[config.mk]
export PLATFORM = ihp-sg13g2
export DESIGN_NAME = usb_crc16_rx
export DESIGN_NICKNAME = d
export VERILOG_FILES = /design/src/rtl/usb_crc_pkg.sv /design/src/rtl/usb_crc16_core.sv /design/src/rtl/usb_crc16_rx.sv
export SDC_FILE = /design/constraint.sdc
export NUM_CORES = 1
export LEC_CHECK = 0
export BUFFER_PORTS_ARGS = -buffer_cell sg13g2_buf_2
export CAP_MARGIN = 10
export CORE_MARGIN = 24
export CORE_UTILIZATION = 55
export CTS_CLUSTER_SIZE = 4
export DETAILED_ROUTE_END_ITERATION = 8
export PLACE_DENSITY = 0.76
export SYNTH_ARGS = -nofsm -noshare
export SYNTH_HDL_FRONTEND = slang
export SYNTH_SLANG_ARGS = --single-unit
[constraint.sdc]
create_clock -name clk -period 1.6 [get_ports clk]
set_input_delay 0.32 -clock clk [delete_from_list [all_inputs] [get_ports clk]]
set_output_delay 0.32 -clock clk [all_outputs]
set_load 0.02 [all_outputs]
[src/rtl/usb_crc_pkg.sv]
// Shared constants, FSM encoding and serial CRC step for the USB CRC16 paths.
package usb_crc_pkg;

   localparam logic [15:0] CRC16_POLY     = 16'h8005;
   localparam logic [15:0] CRC16_PRESET   = 16'hFFFF;
   localparam logic [15:0] CRC16_RESIDUAL = 16'h800D;

   typedef enum logic [1:0] {
      IDLE = 2'd0,
      RUN  = 2'd1,
      DONE = 2'd2
   } state_t;

   function automatic logic [15:0] crc16_step(input logic [15:0] crc, input logic di);
      logic fb;
      fb = di ^ crc[15];
      return {crc[14:0], 1'b0} ^ (fb ? CRC16_POLY : 16'h0000);
   endfunction

endpackage

[src/rtl/usb_crc16_core.sv]
// Serial USB CRC16 register: optional preset, then one bit per enabled cycle.
module usb_crc16_core
   import usb_crc_pkg::*;
(
   input  logic        clk,
   input  logic        reset,
   input  logic        init,
   input  logic        en,
   input  logic        di,
   output logic [15:0] crc,
   output logic [15:0] crc_next
);

   logic [15:0] base;

   // Preset takes effect before a same-cycle bit so that bit becomes bit 0.
   always_comb begin
      base     = init ? CRC16_PRESET : crc;
      crc_next = en ? crc16_step(base, di) : base;
   end

   always_ff @(posedge clk) begin
      if (reset) begin
         crc <= CRC16_PRESET;
      end else begin
         crc <= crc_next;
      end
   end

endmodule

[src/rtl/usb_crc16_rx.sv]
// USB data-field receiver: CRC16 check, byte deserializer and 2-byte hold
// buffer that strips the trailing CRC bytes before they reach the payload FIFO.
module usb_crc16_rx
   import usb_crc_pkg::*;
#(
   parameter int MAX_BYTES = 1026
) (
   input  logic        clk,
   input  logic        reset,
   input  logic        pkt_start,
   input  logic        crc16_di,
   input  logic        crc16_en,
   input  logic        pkt_end,
   output logic [15:0] crc16_o,
   output logic [7:0]  rx_data,
   output logic        rx_valid,
   output logic        rx_busy,
   output logic        chk_done,
   output logic        chk_ok,
   output logic        err_crc,
   output logic        err_align,
   output logic        err_short,
   output logic        err_long
);

   localparam int CNT_W = $clog2(MAX_BYTES + 1);
   localparam logic [CNT_W-1:0] BYTE_MAX = CNT_W'(MAX_BYTES);
   localparam logic [CNT_W-1:0] BYTE_SAT = CNT_W'(MAX_BYTES + 1);

   function automatic logic [CNT_W-1:0] sat_inc(input logic [CNT_W-1:0] v);
      return (v == BYTE_SAT) ? v : v + CNT_W'(1);
   endfunction

   state_t           state, state_nx;
   logic             accept, byte_done, emit, check;
   logic [15:0]      crc_nx;
   logic [2:0]       bit_cnt, bit_base, bit_nx;
   logic [CNT_W-1:0] byte_cnt, byte_base, byte_nx;
   logic [1:0]       fill, fill_base, fill_nx;
   logic [7:0]       shreg, shreg_nx;
   logic [7:0]       hold0, hold0_nx, hold1, hold1_nx;
   logic             f_crc, f_align, f_short, f_long;

   // A bit is taken in RUN, or in any state when it coincides with pkt_start.
   assign accept = crc16_en && (pkt_start || (state == RUN));
   assign check  = pkt_end && (state == RUN) && !pkt_start;

   usb_crc16_core u_core (
      .clk      (clk),
      .reset    (reset),
      .init     (pkt_start),
      .en       (accept),
      .di       (crc16_di),
      .crc      (crc16_o),
      .crc_next (crc_nx)
   );

   always_comb begin
      state_nx = state;
      case (state)
         IDLE:    if (pkt_start) state_nx = RUN;
         RUN:     if (!pkt_start && pkt_end) state_nx = DONE;
         DONE:    state_nx = pkt_start ? RUN : IDLE;
         default: state_nx = IDLE;
      endcase
   end

   // Counters restart from zero on pkt_start before the same-cycle bit lands.
   always_comb begin
      bit_base  = pkt_start ? 3'd0 : bit_cnt;
      byte_base = pkt_start ? '0 : byte_cnt;
      fill_base = pkt_start ? 2'd0 : fill;

      shreg_nx = shreg;
      if (accept) shreg_nx[bit_base] = crc16_di;

      byte_done = accept && (bit_base == 3'd7);
      bit_nx    = accept ? bit_base + 3'd1 : bit_base;
      byte_nx   = byte_done ? sat_inc(byte_base) : byte_base;

      emit     = byte_done && (fill_base == 2'd2);
      fill_nx  = fill_base;
      hold0_nx = hold0;
      hold1_nx = hold1;
      if (byte_done) begin
         case (fill_base)
            2'd0: begin
               hold0_nx = shreg_nx;
               fill_nx  = 2'd1;
            end
            2'd1: begin
               hold1_nx = shreg_nx;
               fill_nx  = 2'd2;
            end
            default: begin
               hold0_nx = hold1;
               hold1_nx = shreg_nx;
            end
         endcase
      end

      f_crc   = (crc_nx != CRC16_RESIDUAL);
      f_align = (bit_nx != 3'd0);
      f_short = (byte_nx < CNT_W'(2));
      f_long  = (byte_nx > BYTE_MAX);
   end

   // Data path: shift and hold registers need no reset, contents are
   // always written before they are observed.
   always_ff @(posedge clk) begin
      shreg <= shreg_nx;
      hold0 <= hold0_nx;
      hold1 <= hold1_nx;
   end

   // Control and registered outputs
   always_ff @(posedge clk) begin
      if (reset) begin
         state     <= IDLE;
         bit_cnt   <= 3'd0;
         byte_cnt  <= '0;
         fill      <= 2'd0;
         rx_data   <= 8'd0;
         rx_valid  <= 1'b0;
         chk_done  <= 1'b0;
         chk_ok    <= 1'b0;
         err_crc   <= 1'b0;
         err_align <= 1'b0;
         err_short <= 1'b0;
         err_long  <= 1'b0;
      end else begin
         state    <= state_nx;
         bit_cnt  <= bit_nx;
         byte_cnt <= byte_nx;
         fill     <= fill_nx;
         rx_valid <= emit;
         if (emit) rx_data <= hold0;
         chk_done <= check;
         if (check) begin
            err_crc   <= f_crc;
            err_align <= f_align;
            err_short <= f_short;
            err_long  <= f_long;
            chk_ok    <= !(f_crc || f_align || f_short || f_long);
         end
      end
   end

   assign rx_busy = (state == RUN);

endmodule

==> out/qor.csv, run 1 <==
stage,metric,value,unit
outcome,run_status,"finished, violations left",
outcome,violations,fanout limit,
grt,gr-total-overflow,0,
setup_path,slowest_delay,0.20,ns
yosys,ys.flop_type,dfrbpq_1,
clock_network,cts_resized,0,
timing,fin_setup_tns,0,ns
setup_path,worstPathMaxFanout,5,
grt,gr-usage-metal3,9.29,%
setup_path,cp_top_family,simple AND/OR/NAND/NOR gates,
detailed_routing,final_antenna_net_count,0,
grt,globalRoutemetal4Util,0,%
grt,grt-busiest-layer,Metal2,
timing,drv_fanout,1,
setup_path,crit_type,flop to flop,
setup_path,reg2reg_slack,0.09,ns
setup_path,worst-path-buf-inv,3,
placed_design,place.gp.congestion,0.465,
clock_network,root_buffer,buf_4,
timing,rsz0062_at_grt,no,
pwr,p_leak,270,nW
timing,max_slew_margin,87.2,%
pwr,p_per_area,498,mW/mm^2
setup_path,required,1.81,ns
finish,fill_cells,540,
floorplanning,start_util,56.4,%
detailed_routing,via_count,2758,
yosys,yosysMostFrequentCell,dfrbpq_1,
yosys,synth.area.top_cells,"dfrbpq_1, mux2_1, nand2_1",
clock_network,cts_setup_buffers,0,
finish,drive_gt1_share,13.9,%
timing,fmax,663,MHz
placed_design,io_buffers,37,
detailed_routing,drtIter0Drc,110,
floorplanning,die_w,157,um
finish,syn2layout_area_growth,21.1,%
detailed_routing,routed_via_density,5.49,
detailed_routing,avgRoutedWirePerCell,21.5,um
finish,utilization,68.3,%
setup_path,r2r-end,err_crc$_SDFFE_PP0P_,
setup_path,timing.rr.start,state[1]$_SDFFE_PP0P_,
floorplanning,n_tap_cell,0,
setup_path,cp-end-kind,flop,
setup_path,critical_path.slowest_cell,dfrbpq_1,
setup_path,cp-start-kind,flop,
clock_network,clk_pin_slew,0.04,ns
placed_design,dp_hpwl,8380,um
detailed_routing,drcViolationCount,0,
clock_network,hold_buffers,0,
clock_network,htreeDepth,4,
pwr,peakVddDrop,5.09,mV
timing,max_slew.worst_pin.slew,0.322,ns
yosys,synth_top_area_share,55.2,%
timing,hold_viol,0,
yosys,avgSynthCellArea,18.1,um^2
timing,period_minus_slack,1.51,ns
detailed_routing,wl,10800,um
hold_path,worstHoldPathCells,2,
yosys,ys_types,34,
placed_design,place_area,0.00741,mm^2
floorplanning,io_pins,38,
yosys,ys_top_cells_by_count,"dfrbpq_1, nand2_1, mux2_1, nor2_1, nand3_1",
grt,antenna_found_initial,0,
finish,instances_no_fill,502,
clock_network,clk_latency,0.34,ns
timing,whs,0.176,ns
finish,multiInputGateArea,0.00270,mm^2
clock_network,cts.sinks,73,
grt,grt_pass1_vias,2816,
detailed_routing,drtPass1Iterations,4,
grt,metal2_usage,17.7,%
yosys,yosysSeqAreaShare,55.2,%
timing,fin_skew,0.00618,ns
setup_path,crit_cells,9,
clock_network,cts_made_buffers,17,
hold_path,hold_path.class,input port to flop,
grt,grt.total_usage,6.49,%
hold_path,hp-start,reset,
floorplanning,coreArea,0.0115,mm^2
timing,setup_viol,0,
hold_path,hold_path_end,bit_cnt[1]$_SDFF_PP0_,
floorplanning,die_y,157,um
run,maxCapViolations,0,
clock_network,clk_path_buf_depth,2,
finish,seq_area,0.00358,mm^2
yosys,ys_ff_latch,73,
grt,grt_pass1_wl,17800,um
finish,fin_area,0.00784,mm^2
yosys,ys.warnings.count,1,
finish,nets,503,
yosys,netlist_instances,357,
setup_path,reg2reg_depth,9,
timing,finalCritPeriodShare,94.3,%
floorplanning,rows,28,
setup_path,crit_arrival,1.72,ns
yosys,yosysTopAreaCell,dfrbpq_1,
clock_network,cts_tree,built,
placed_design,dp.cells,478,
setup_path,cp_cell_sequence,nand2b_1 -> inv_1 -> o21ai_1 -> buf_1 -> mux2_1 -> nor4_1 -> buf_1 -> and3_1 -> nor3_1,
yosys,synth_area,0.00648,mm^2
grt,grt_max_degree,17,
floorplanning,die_area,0.0245,mm^2
timing,drv_slew,0,
finish,antenna_cells,0,
setup_path,critical_path.most_common_cell,buf_1,
## worst max-delay path by stage
stage	startpoint	endpoint	slack [ns]
6_report	state[1]$_SDFFE_PP0P_	err_crc$_SDFFE_PP0P_	0.09
2_1_floorplan	pkt_start	chk_ok$_SDFFE_PP0P_	0.26
3_3_place_gp	crc16_en	err_short$_SDFFE_PP0P_	0.1
4_1_cts	state[1]$_SDFFE_PP0P_	err_crc$_SDFFE_PP0P_	0.11
3_5_place_dp	pkt_start	err_crc$_SDFFE_PP0P_	0.07
5_1_grt	state[1]$_SDFFE_PP0P_	err_crc$_SDFFE_PP0P_	0.002
## flip-flops by register name, indices dropped and copies added (netlist names)
signal	cells
hold0	8
fill	2
err_short	1
err_align	1
bit_cnt	3
u_core.crc	16
rx_data	8
shreg	8
rx_valid	1
chk_done	1
byte_cnt	11
chk_ok	1
err_long	1
err_crc	1
hold1	8
state	2
## per-layer routing
metal | vias to the layer above | wire length (um)
Metal5 | - | 0
Metal4 | 0 | 282
Metal3 | 50 | 4410
Metal2 | 1218 | 6110
Metal1 | 1490 | -
## area by class of cell
cell class	count	share of cell area [%]
tie	73	6.76
sequential	73	45.6
clock inverter	7	0.486
clock buffer	17	5.00
inverter	10	0.694
multi-input combinational	257	34.4
timing repair buffer	65	7.08
## kinds of logic after synthesis
family | synth area share (%)
xor+xnor | 2.69
simple gates | 23.0
compound gates | 5.83
other cells | 0.112
flops | 55.2
mux | 10.1
buf+inv | 3.03
## where the power goes
group	internal, mW	total [mW]	switching [mW]
registers	2.46	2.48	0.0160
clock network	0.766	1.26	0.489
logic	0.0641	0.176	0.112
total	3.29	3.91	0.617
## worst register-to-register path, stage delays in order (launching register included)
cell and delay, ns:
dfrbpq_1 0.20, nand2b_1 0.09, inv_1 0.09, o21ai_1 0.15, buf_1 0.17, mux2_1 0.19
nor4_1 0.17, buf_1 0.13, and3_1 0.14, nor3_1 0.04
## cells in the final DEF, fill, tap and decap left out, drive strengths merged, types with 7 or more instances in the layout
master / synthesis / routed
a21oi: 18 / 18
buf: 16 / 82
dfrbpq: 73 / 73
inv: 10 / 17
mux2: 36 / 36
nand2: 56 / 56
nand2b: 9 / 9
nand3: 19 / 19
nand3b: 7 / 7
nor2: 38 / 38
nor2b: 11 / 11
nor3: 9 / 9
nor4: 9 / 9
o21ai: 11 / 11
tiehi: 1 / 73
xor2: 7 / 7
## through the flow
step / setup WS [ns] / power (mW)
finish: 0.0910 / 3.91
global route: 0.00212 / 4.04
CTS: 0.106 / 3.94
detailed placement: 0.0725 / 2.67
global placement: 0.0951 / 2.67
floorplan: 0.258 / 2.62
(Power assumes the default switching activity.)
==> run 2: changes to the inputs <==
--- a/config.mk
+++ b/config.mk
@@ -9,6 +9,7 @@
 export CAP_MARGIN = 10
 export CORE_MARGIN = 24
 export CORE_UTILIZATION = 55
+export CTS_BUF_LIST = sg13g2_buf_2
 export CTS_CLUSTER_SIZE = 4
 export DETAILED_ROUTE_END_ITERATION = 8
 export PLACE_DENSITY = 0.76
==> run 2 against run 1 <==
Effect of this change: the flow still finishes with violations (fanout limit); sequential power is essentially flat; global-route usage fell by 0.14 points; highest routed layer is now Metal5; worst setup slack better by 0.031 ns; critical path depth unchanged; maximum frequency rose by 2.1%.
==> out/qor.csv, run 2 (synthesized netlist as in run 1, its figures left out) <==
stage,metric,value,unit,change
floorplanning,n_tap_cell,0,,unchanged
clock_network,hold_buffers,0,,unchanged
detailed_routing,wl_metal3,4360,um,was 4410 um
detailed_routing,drcViolationCount,0,,unchanged
setup_path,crit_arrival,1.68,ns,was 1.72 ns
floorplanning,die_w,157,um,unchanged
detailed_routing,routed_via_density,5.51,,was 5.49
timing,drv_slew,0,,unchanged
setup_path,reg2reg_depth,9,,unchanged
setup_path,cp-start-kind,flop,,unchanged
clock_network,cts_resized,0,,unchanged
timing,period_minus_slack,1.48,ns,was 1.51 ns
placed_design,place.gp.congestion,0.465,,unchanged
clock_network,clk_path_buf_depth,2,,unchanged
grt,grt_pass1_wl,17500,um,was 17800 um
finish,instances_no_fill,502,,unchanged
floorplanning,io_pins,38,,unchanged
detailed_routing,wl_metal2,5930,um,was 6110 um
outcome,run_status,"finished, violations left",,unchanged
setup_path,required,1.80,ns,was 1.81 ns
finish,syn2layout_area_growth,17.5,%,was 21.1%
setup_path,crit_end,err_crc$_SDFFE_PP0P_,,unchanged
finish,reg.largest.list,"u_core.crc x16, byte_cnt x11",,unchanged
timing,drv_fanout,1,,unchanged
detailed_routing,avgRoutedWirePerCell,21.2,um,was 21.5 um
clock_network,cts_made_buffers,17,,unchanged
setup_path,cp-end-kind,flop,,unchanged
grt,antenna_found_initial,0,,unchanged
placed_design,io_buffers,37,,unchanged
clock_network,cts.sinks,73,,unchanged
clock_network,root_buffer,buf_2,,was buf_4
clock_network,clk_pin_slew,0.07,ns,was 0.04 ns
finish,antenna_cells,0,,unchanged
detailed_routing,drtIter0Drc,145,,was 110
grt,grt_max_degree,17,,unchanged
finish,fill_cells,560,,was 540
timing,whs,0.175,ns,was 0.176 ns
finish,multiInputGateArea,0.00270,mm^2,unchanged
grt,grt_pass1_vias,2822,,was 2816
detailed_routing,top_layer_used,Metal5,,was Metal4
setup_path,worstPathMaxFanout,5,,unchanged
finish,utilization,66.2,%,was 68.3%
floorplanning,die_area,0.0245,mm^2,unchanged
placed_design,dp_hpwl,8380,um,unchanged
outcome,violations,fanout limit,,unchanged
timing,finalCritPeriodShare,92.4,%,was 94.3%
floorplanning,coreArea,0.0115,mm^2,unchanged
timing,max_slew.worst_pin.slew,0.326,ns,was 0.322 ns
setup_path,timing.rr.start,state[1]$_SDFFE_PP0P_,,unchanged
detailed_routing,wl,10600,um,was 10800 um
detailed_routing,wl_metal4,332,um,was 282 um
setup_path,reg2reg_slack,0.12,ns,was 0.09 ns
run,maxCapViolations,0,,unchanged
timing,max_slew_margin,87.0,%,was 87.2%
detailed_routing,final_antenna_net_count,0,,unchanged
grt,gr-total-overflow,0,,unchanged
finish,drive_gt1_share,14.1,%,was 13.9%
timing,fmax,676,MHz,was 663 MHz
finish,regMostFlops,u_core.crc,,unchanged
floorplanning,rows,28,,unchanged
placed_design,dp.cells,478,,unchanged
clock_network,cts_setup_buffers,0,,unchanged
timing,fin_skew,0.0132,ns,was 0.00618 ns
setup_path,r2r-end,err_crc$_SDFFE_PP0P_,,unchanged
finish,nets,503,,unchanged
finish,largest_reg_flops,16,,unchanged
floorplanning,die_y,157,um,unchanged
setup_path,cp_cell_sequence,nand2b_1 -> inv_1 -> o21ai_1 -> buf_2 -> mux2_1 -> nor4_1 -> buf_1 -> and3_1 -> nor3_1,,was nand2b_1 -> inv_1 -> o21ai_1 -> buf_1 -> mux2_1 -> nor4_1 -> buf_1 -> and3_1 -> nor3_1
clock_network,htreeDepth,4,,unchanged
clock_network,cts_tree,built,,unchanged
setup_path,crit_type,flop to flop,,unchanged
pwr,peakVddDrop,4.91,mV,was 5.09 mV
detailed_routing,drtPass1Iterations,4,,unchanged
detailed_routing,via_count,2768,,was 2758
hold_path,worstHoldPathCells,2,,unchanged
setup_path,slowest_delay,0.22,ns,was 0.20 ns
clock_network,clk_latency,0.33,ns,was 0.34 ns
finish,final_cell_mix,"dfrbpq_1, tiehi, buf_2",,"was dfrbpq_1, tiehi, nand2_1"
floorplanning,start_util,56.4,%,unchanged
pwr,p_leak,276,nW,was 270 nW
grt,grt.total_usage,6.35,%,was 6.49%
timing,fin_setup_tns,0,ns,unchanged
timing,setup_viol,0,,unchanged
setup_path,crit_start,state[1]$_SDFFE_PP0P_,,unchanged
pwr,p_per_area,428,mW/mm^2,was 498 mW/mm^2
timing,hold_viol,0,,unchanged
timing,rsz0062_at_grt,no,,unchanged
finish,seq_area,0.00358,mm^2,unchanged
hold_path,hold_path.class,input port to flop,,unchanged
setup_path,critical_path.slowest_cell,dfrbpq_1,,unchanged
-- run 2: changes by cell type in the layout (fill, tap and decap cells not counted) --
cell / previous run / this run
buf_8: 16 / 0
buf_4: 1 / 0
buf_1: 19 / 18
buf_2: 46 / 64
-- run 2: final cells by class --
class / instances / share of cell area [%]
multi-input cells: 257 / 35.4
tie cells: 73 / 6.97
flip-flops and latches: 73 / 47.0
clock inverters: 7 / 0.501
inverters: 10 / 0.716
clock buffers: 17 / 2.03
repair buffers: 65 / 7.32
-- run 2: how the worst min path moves through the flow --
stage | slack [ns] | to | from
4_1_cts | 0.17 | bit_cnt[1]$_SDFF_PP0_ | reset
3_5_place_dp | 0.28 | chk_ok$_SDFFE_PP0P_ | chk_ok$_SDFFE_PP0P_
5_1_grt | 0.13 | bit_cnt[1]$_SDFF_PP0_ | reset
3_3_place_gp | 0.28 | chk_ok$_SDFFE_PP0P_ | chk_ok$_SDFFE_PP0P_
6_report | 0.18 | bit_cnt[1]$_SDFF_PP0_ | reset
2_1_floorplan | 0.27 | rx_data[0]$_SDFFE_PP0P_ | hold0[0]$_DFFE_PP_
-- run 2: metal layers --
| metal | vias to the layer above | global-route usage (%) |
|---|---|---|
| Metal5 | - | 0 |
| Metal4 | 3 | 0 |
| Metal3 | 60 | 9.40 |
| Metal2 | 1218 | 16.9 |
| Metal1 | 1487 | - |
-- run 2: stage by stage --
| stage | worst slack, ns | instance area [um^2] | power, mW |
|---|---|---|---|
| 6_report | 0.122 | 7610 | 3.25 |
| 5_1_grt | 0.0399 | 7610 | 3.37 |
| 4_1_cts | 0.0955 | 7600 | 3.27 |
| 3_5_place_dp | 0.0725 | 7410 | 2.67 |
| 3_3_place_gp | 0.0951 | 7410 | 2.67 |
| 2_1_floorplan | 0.258 | 7000 | 2.62 |
-- run 2: where the power goes --
part | switching [mW] | total (mW) | internal (mW)
Combinational | 0.112 | 0.176 | 0.0644
Sequential | 0.0161 | 2.46 | 2.44
Clock | 0.401 | 0.621 | 0.220
-- run 2: critical path: cells and delay by family (launching register included) --
kind	cells	cell delay, ns
buffers and inverters	3	0.36
and+or+nand+nor	4	0.44
AOI/OAI and AO/OA	1	0.15
DFF	1	0.22
muxes	1	0.17
==> run 3: changes to the inputs <==
--- a/config.mk
+++ b/config.mk
@@ -8,11 +8,11 @@
 export BUFFER_PORTS_ARGS = -buffer_cell sg13g2_buf_2
 export CAP_MARGIN = 10
 export CORE_MARGIN = 24
-export CORE_UTILIZATION = 55
+export CORE_UTILIZATION = 50
 export CTS_BUF_LIST = sg13g2_buf_2
 export CTS_CLUSTER_SIZE = 4
 export DETAILED_ROUTE_END_ITERATION = 8
-export PLACE_DENSITY = 0.76
+export PLACE_DENSITY = 0.7
 export SYNTH_ARGS = -nofsm -noshare
 export SYNTH_HDL_FRONTEND = slang
 export SYNTH_SLANG_ARGS = --single-unit
==> run 3 against run 2 <==
Effect of this change: the flow still finishes with violations (fanout limit); sequential share of layout area is 0.10 points lower; global-route usage is 0.37 points lower; final area is 0.21% higher; core utilization is 5.1 points lower; hold slack worse by 0.012 ns; critical endpoint is now hold0[2]$_DFFE_PP_; total power hardly changed; critical path depth is 1 lower; die area is 6.9% higher; clock skew is 0.00055 ns lower; maximum frequency is 3.1% higher; via count is 1.8% lower; cell count is 0.60% higher.
==> out/qor.csv, run 3 (synthesized netlist as in run 1, its figures left out) <==
stage,metric,value,unit,change
timing,setup_viol,0,,unchanged
setup_path,required,1.81,ns,was 1.80 ns
setup_path,cp-end-kind,flop,,unchanged
timing,fin_skew,0.0126,ns,was 0.0132 ns
detailed_routing,drcViolationCount,0,,unchanged
timing,max_slew_margin,90.2,%,was 87.0%
floorplanning,io_pins,38,,unchanged
finish,seq_area,0.00358,mm^2,unchanged
setup_path,worstPathMaxFanout,4,,was 5
clock_network,htreeDepth,4,,unchanged
placed_design,place.gp.congestion,0.484,,was 0.465
outcome,violations,fanout limit,,unchanged
setup_path,crit_type,flop to flop,,unchanged
timing,hold_viol,0,,unchanged
floorplanning,rows,29,,was 28
floorplanning,n_tap_cell,0,,unchanged
clock_network,cts_resized,0,,unchanged
detailed_routing,drtIter0Drc,96,,was 145
setup_path,crit_arrival,1.64,ns,was 1.68 ns
detailed_routing,drtPass1Iterations,4,,unchanged
timing,fin_setup_tns,0,ns,unchanged
placed_design,dp_hpwl,8230,um,was 8380 um
timing,finalCritPeriodShare,89.6,%,was 92.4%
placed_design,io_buffers,37,,unchanged
timing,drv_slew,0,,unchanged
pwr,p_leak,325,nW,was 276 nW
finish,nets,506,,was 503
timing,period_minus_slack,1.43,ns,was 1.48 ns
finish,antenna_cells,0,,unchanged
grt,grt_max_degree,17,,unchanged
clock_network,cts_made_buffers,17,,unchanged
timing,rsz0062_at_grt,no,,unchanged
finish,final_cell_mix,"dfrbpq_1, tiehi, buf_2",,unchanged
grt,grt_pass1_vias,2929,,was 2822
timing,setup_ws,0.166,ns,was 0.122 ns
timing,fmax,697,MHz,was 676 MHz
pwr,power,3.25,mW,about the same
clock_network,clk_latency,0.33,ns,about the same
clock_network,hold_buffers,0,,unchanged
detailed_routing,wl,10500,um,was 10600 um
floorplanning,start_util,51.9,%,was 56.4%
detailed_routing,routed_via_density,5.38,,was 5.51
floorplanning,die_y,162,um,was 157 um
floorplanning,coreArea,0.0125,mm^2,was 0.0115 mm^2
run,maxCapViolations,0,,unchanged
detailed_routing,avgRoutedWirePerCell,20.8,um,was 21.2 um
placed_design,pre_cts_slack,0.0982,ns,was 0.0725 ns
pwr,p_per_area,427,mW/mm^2,was 428 mW/mm^2
timing,drv_fanout,1,,unchanged
finish,regMostFlops,u_core.crc,,unchanged
finish,drive_gt1_share,12.9,%,was 14.1%
clock_network,cts.sinks,73,,unchanged
clock_network,root_buffer,buf_2,,unchanged
grt,antenna_found_initial,0,,unchanged
timing,whs,0.163,ns,was 0.175 ns
detailed_routing,final_antenna_net_count,0,,unchanged
pwr,peakVddDrop,3.68,mV,was 4.91 mV
grt,gr-total-overflow,0,,unchanged
finish,multiInputGateArea,0.00270,mm^2,unchanged
finish,reg.largest.list,"u_core.crc x16, byte_cnt x11",,unchanged
clock_network,clk_pin_slew,0.06,ns,was 0.07 ns
hold_path,hold_path.class,input port to flop,,unchanged
detailed_routing,via_count,2717,,was 2768
floorplanning,die_w,162,um,was 157 um
finish,largest_reg_flops,16,,unchanged
timing,max_slew.worst_pin.slew,0.246,ns,was 0.326 ns
finish,syn2layout_area_growth,17.7,%,was 17.5%
clock_network,clk_path_buf_depth,2,,unchanged
clock_network,cts_setup_buffers,0,,unchanged
finish,fill_cells,696,,was 560
grt,grt_pass1_wl,17900,um,was 17500 um
setup_path,cp-start-kind,flop,,unchanged
clock_network,cts_tree,built,,unchanged
grt,grt.total_usage,5.98,%,was 6.35%
outcome,run_status,"finished, violations left",,unchanged
floorplanning,die_area,0.0262,mm^2,was 0.0245 mm^2
==> run 3: cell types whose count changed in the layout (fill, tap and decap cells not counted) <==
cell / delta
buf_1: +9
buf_2: -7
buf_4: +1
==> run 3: worst paths after layout <==
| path | cells past startpoint | slack, ns | startpoint | to |
|---|---|---|---|---|
| hold reg to reg | 2 | 0.30 | rx_data[5]$_SDFFE_PP0P_ | rx_data[5]$_SDFFE_PP0P_ |
| setup reg to reg | 8 | 0.17 | state[0]$_SDFFE_PP0P_ | hold0[2]$_DFFE_PP_ |
| hold / removal | 2 | 0.16 | reset | err_long$_SDFFE_PP0P_ |
| setup / recovery | 8 | 0.17 | state[0]$_SDFFE_PP0P_ | hold0[2]$_DFFE_PP_ |
==> run 3: layer usage <==
layer	track usage (%)	wire length, um	vias up	share of wire (%)
Metal5	0	0	-	0
Metal4	0	183	0	1.7
Metal3	9.16	4430	41	42
Metal2	15.5	5910	1181	56
Metal1	-	-	1495	-
==> run 3: report_power, final <==
group | switching (mW) | total, mW | internal [mW]
clock | 0.401 | 0.621 | 0.220
combinational | 0.110 | 0.175 | 0.0649
sequential | 0.0164 | 2.46 | 2.44
total | 0.527 | 3.25 | 2.73
==> run 3: through the flow <==
| stage | cell area, um^2 | cells | util, % |
|---|---|---|---|
| after floorplan | 7000 | 429 | - |
| after global placement | 7430 | 481 | 59.6 |
| after detailed placement | 7430 | 481 | 59.6 |
| after CTS | 7620 | 505 | 61.1 |
| after global routing | 7620 | 505 | 61.1 |
| final | 7620 | 505 | 61.1 |
==> run 3: critical path, cell delays in order (launching register included) <==
cell and delay, ns:
dfrbpq_1 0.24, nand2b_1 0.09, inv_1 0.11, o21ai_1 0.09
buf_1 0.11, nor4_1 0.21, mux2_1 0.22, mux2_1 0.12
mux2_1 0.11
==> run 3: area by class of cell <==
class / instances / share of cell area, %
timing repair buffer: 68 / 7.52
inverter: 10 / 0.714
clock inverter: 7 / 0.500
sequential: 73 / 46.9
tie: 73 / 6.95
clock buffer: 17 / 2.02
multi-input combinational: 257 / 35.4
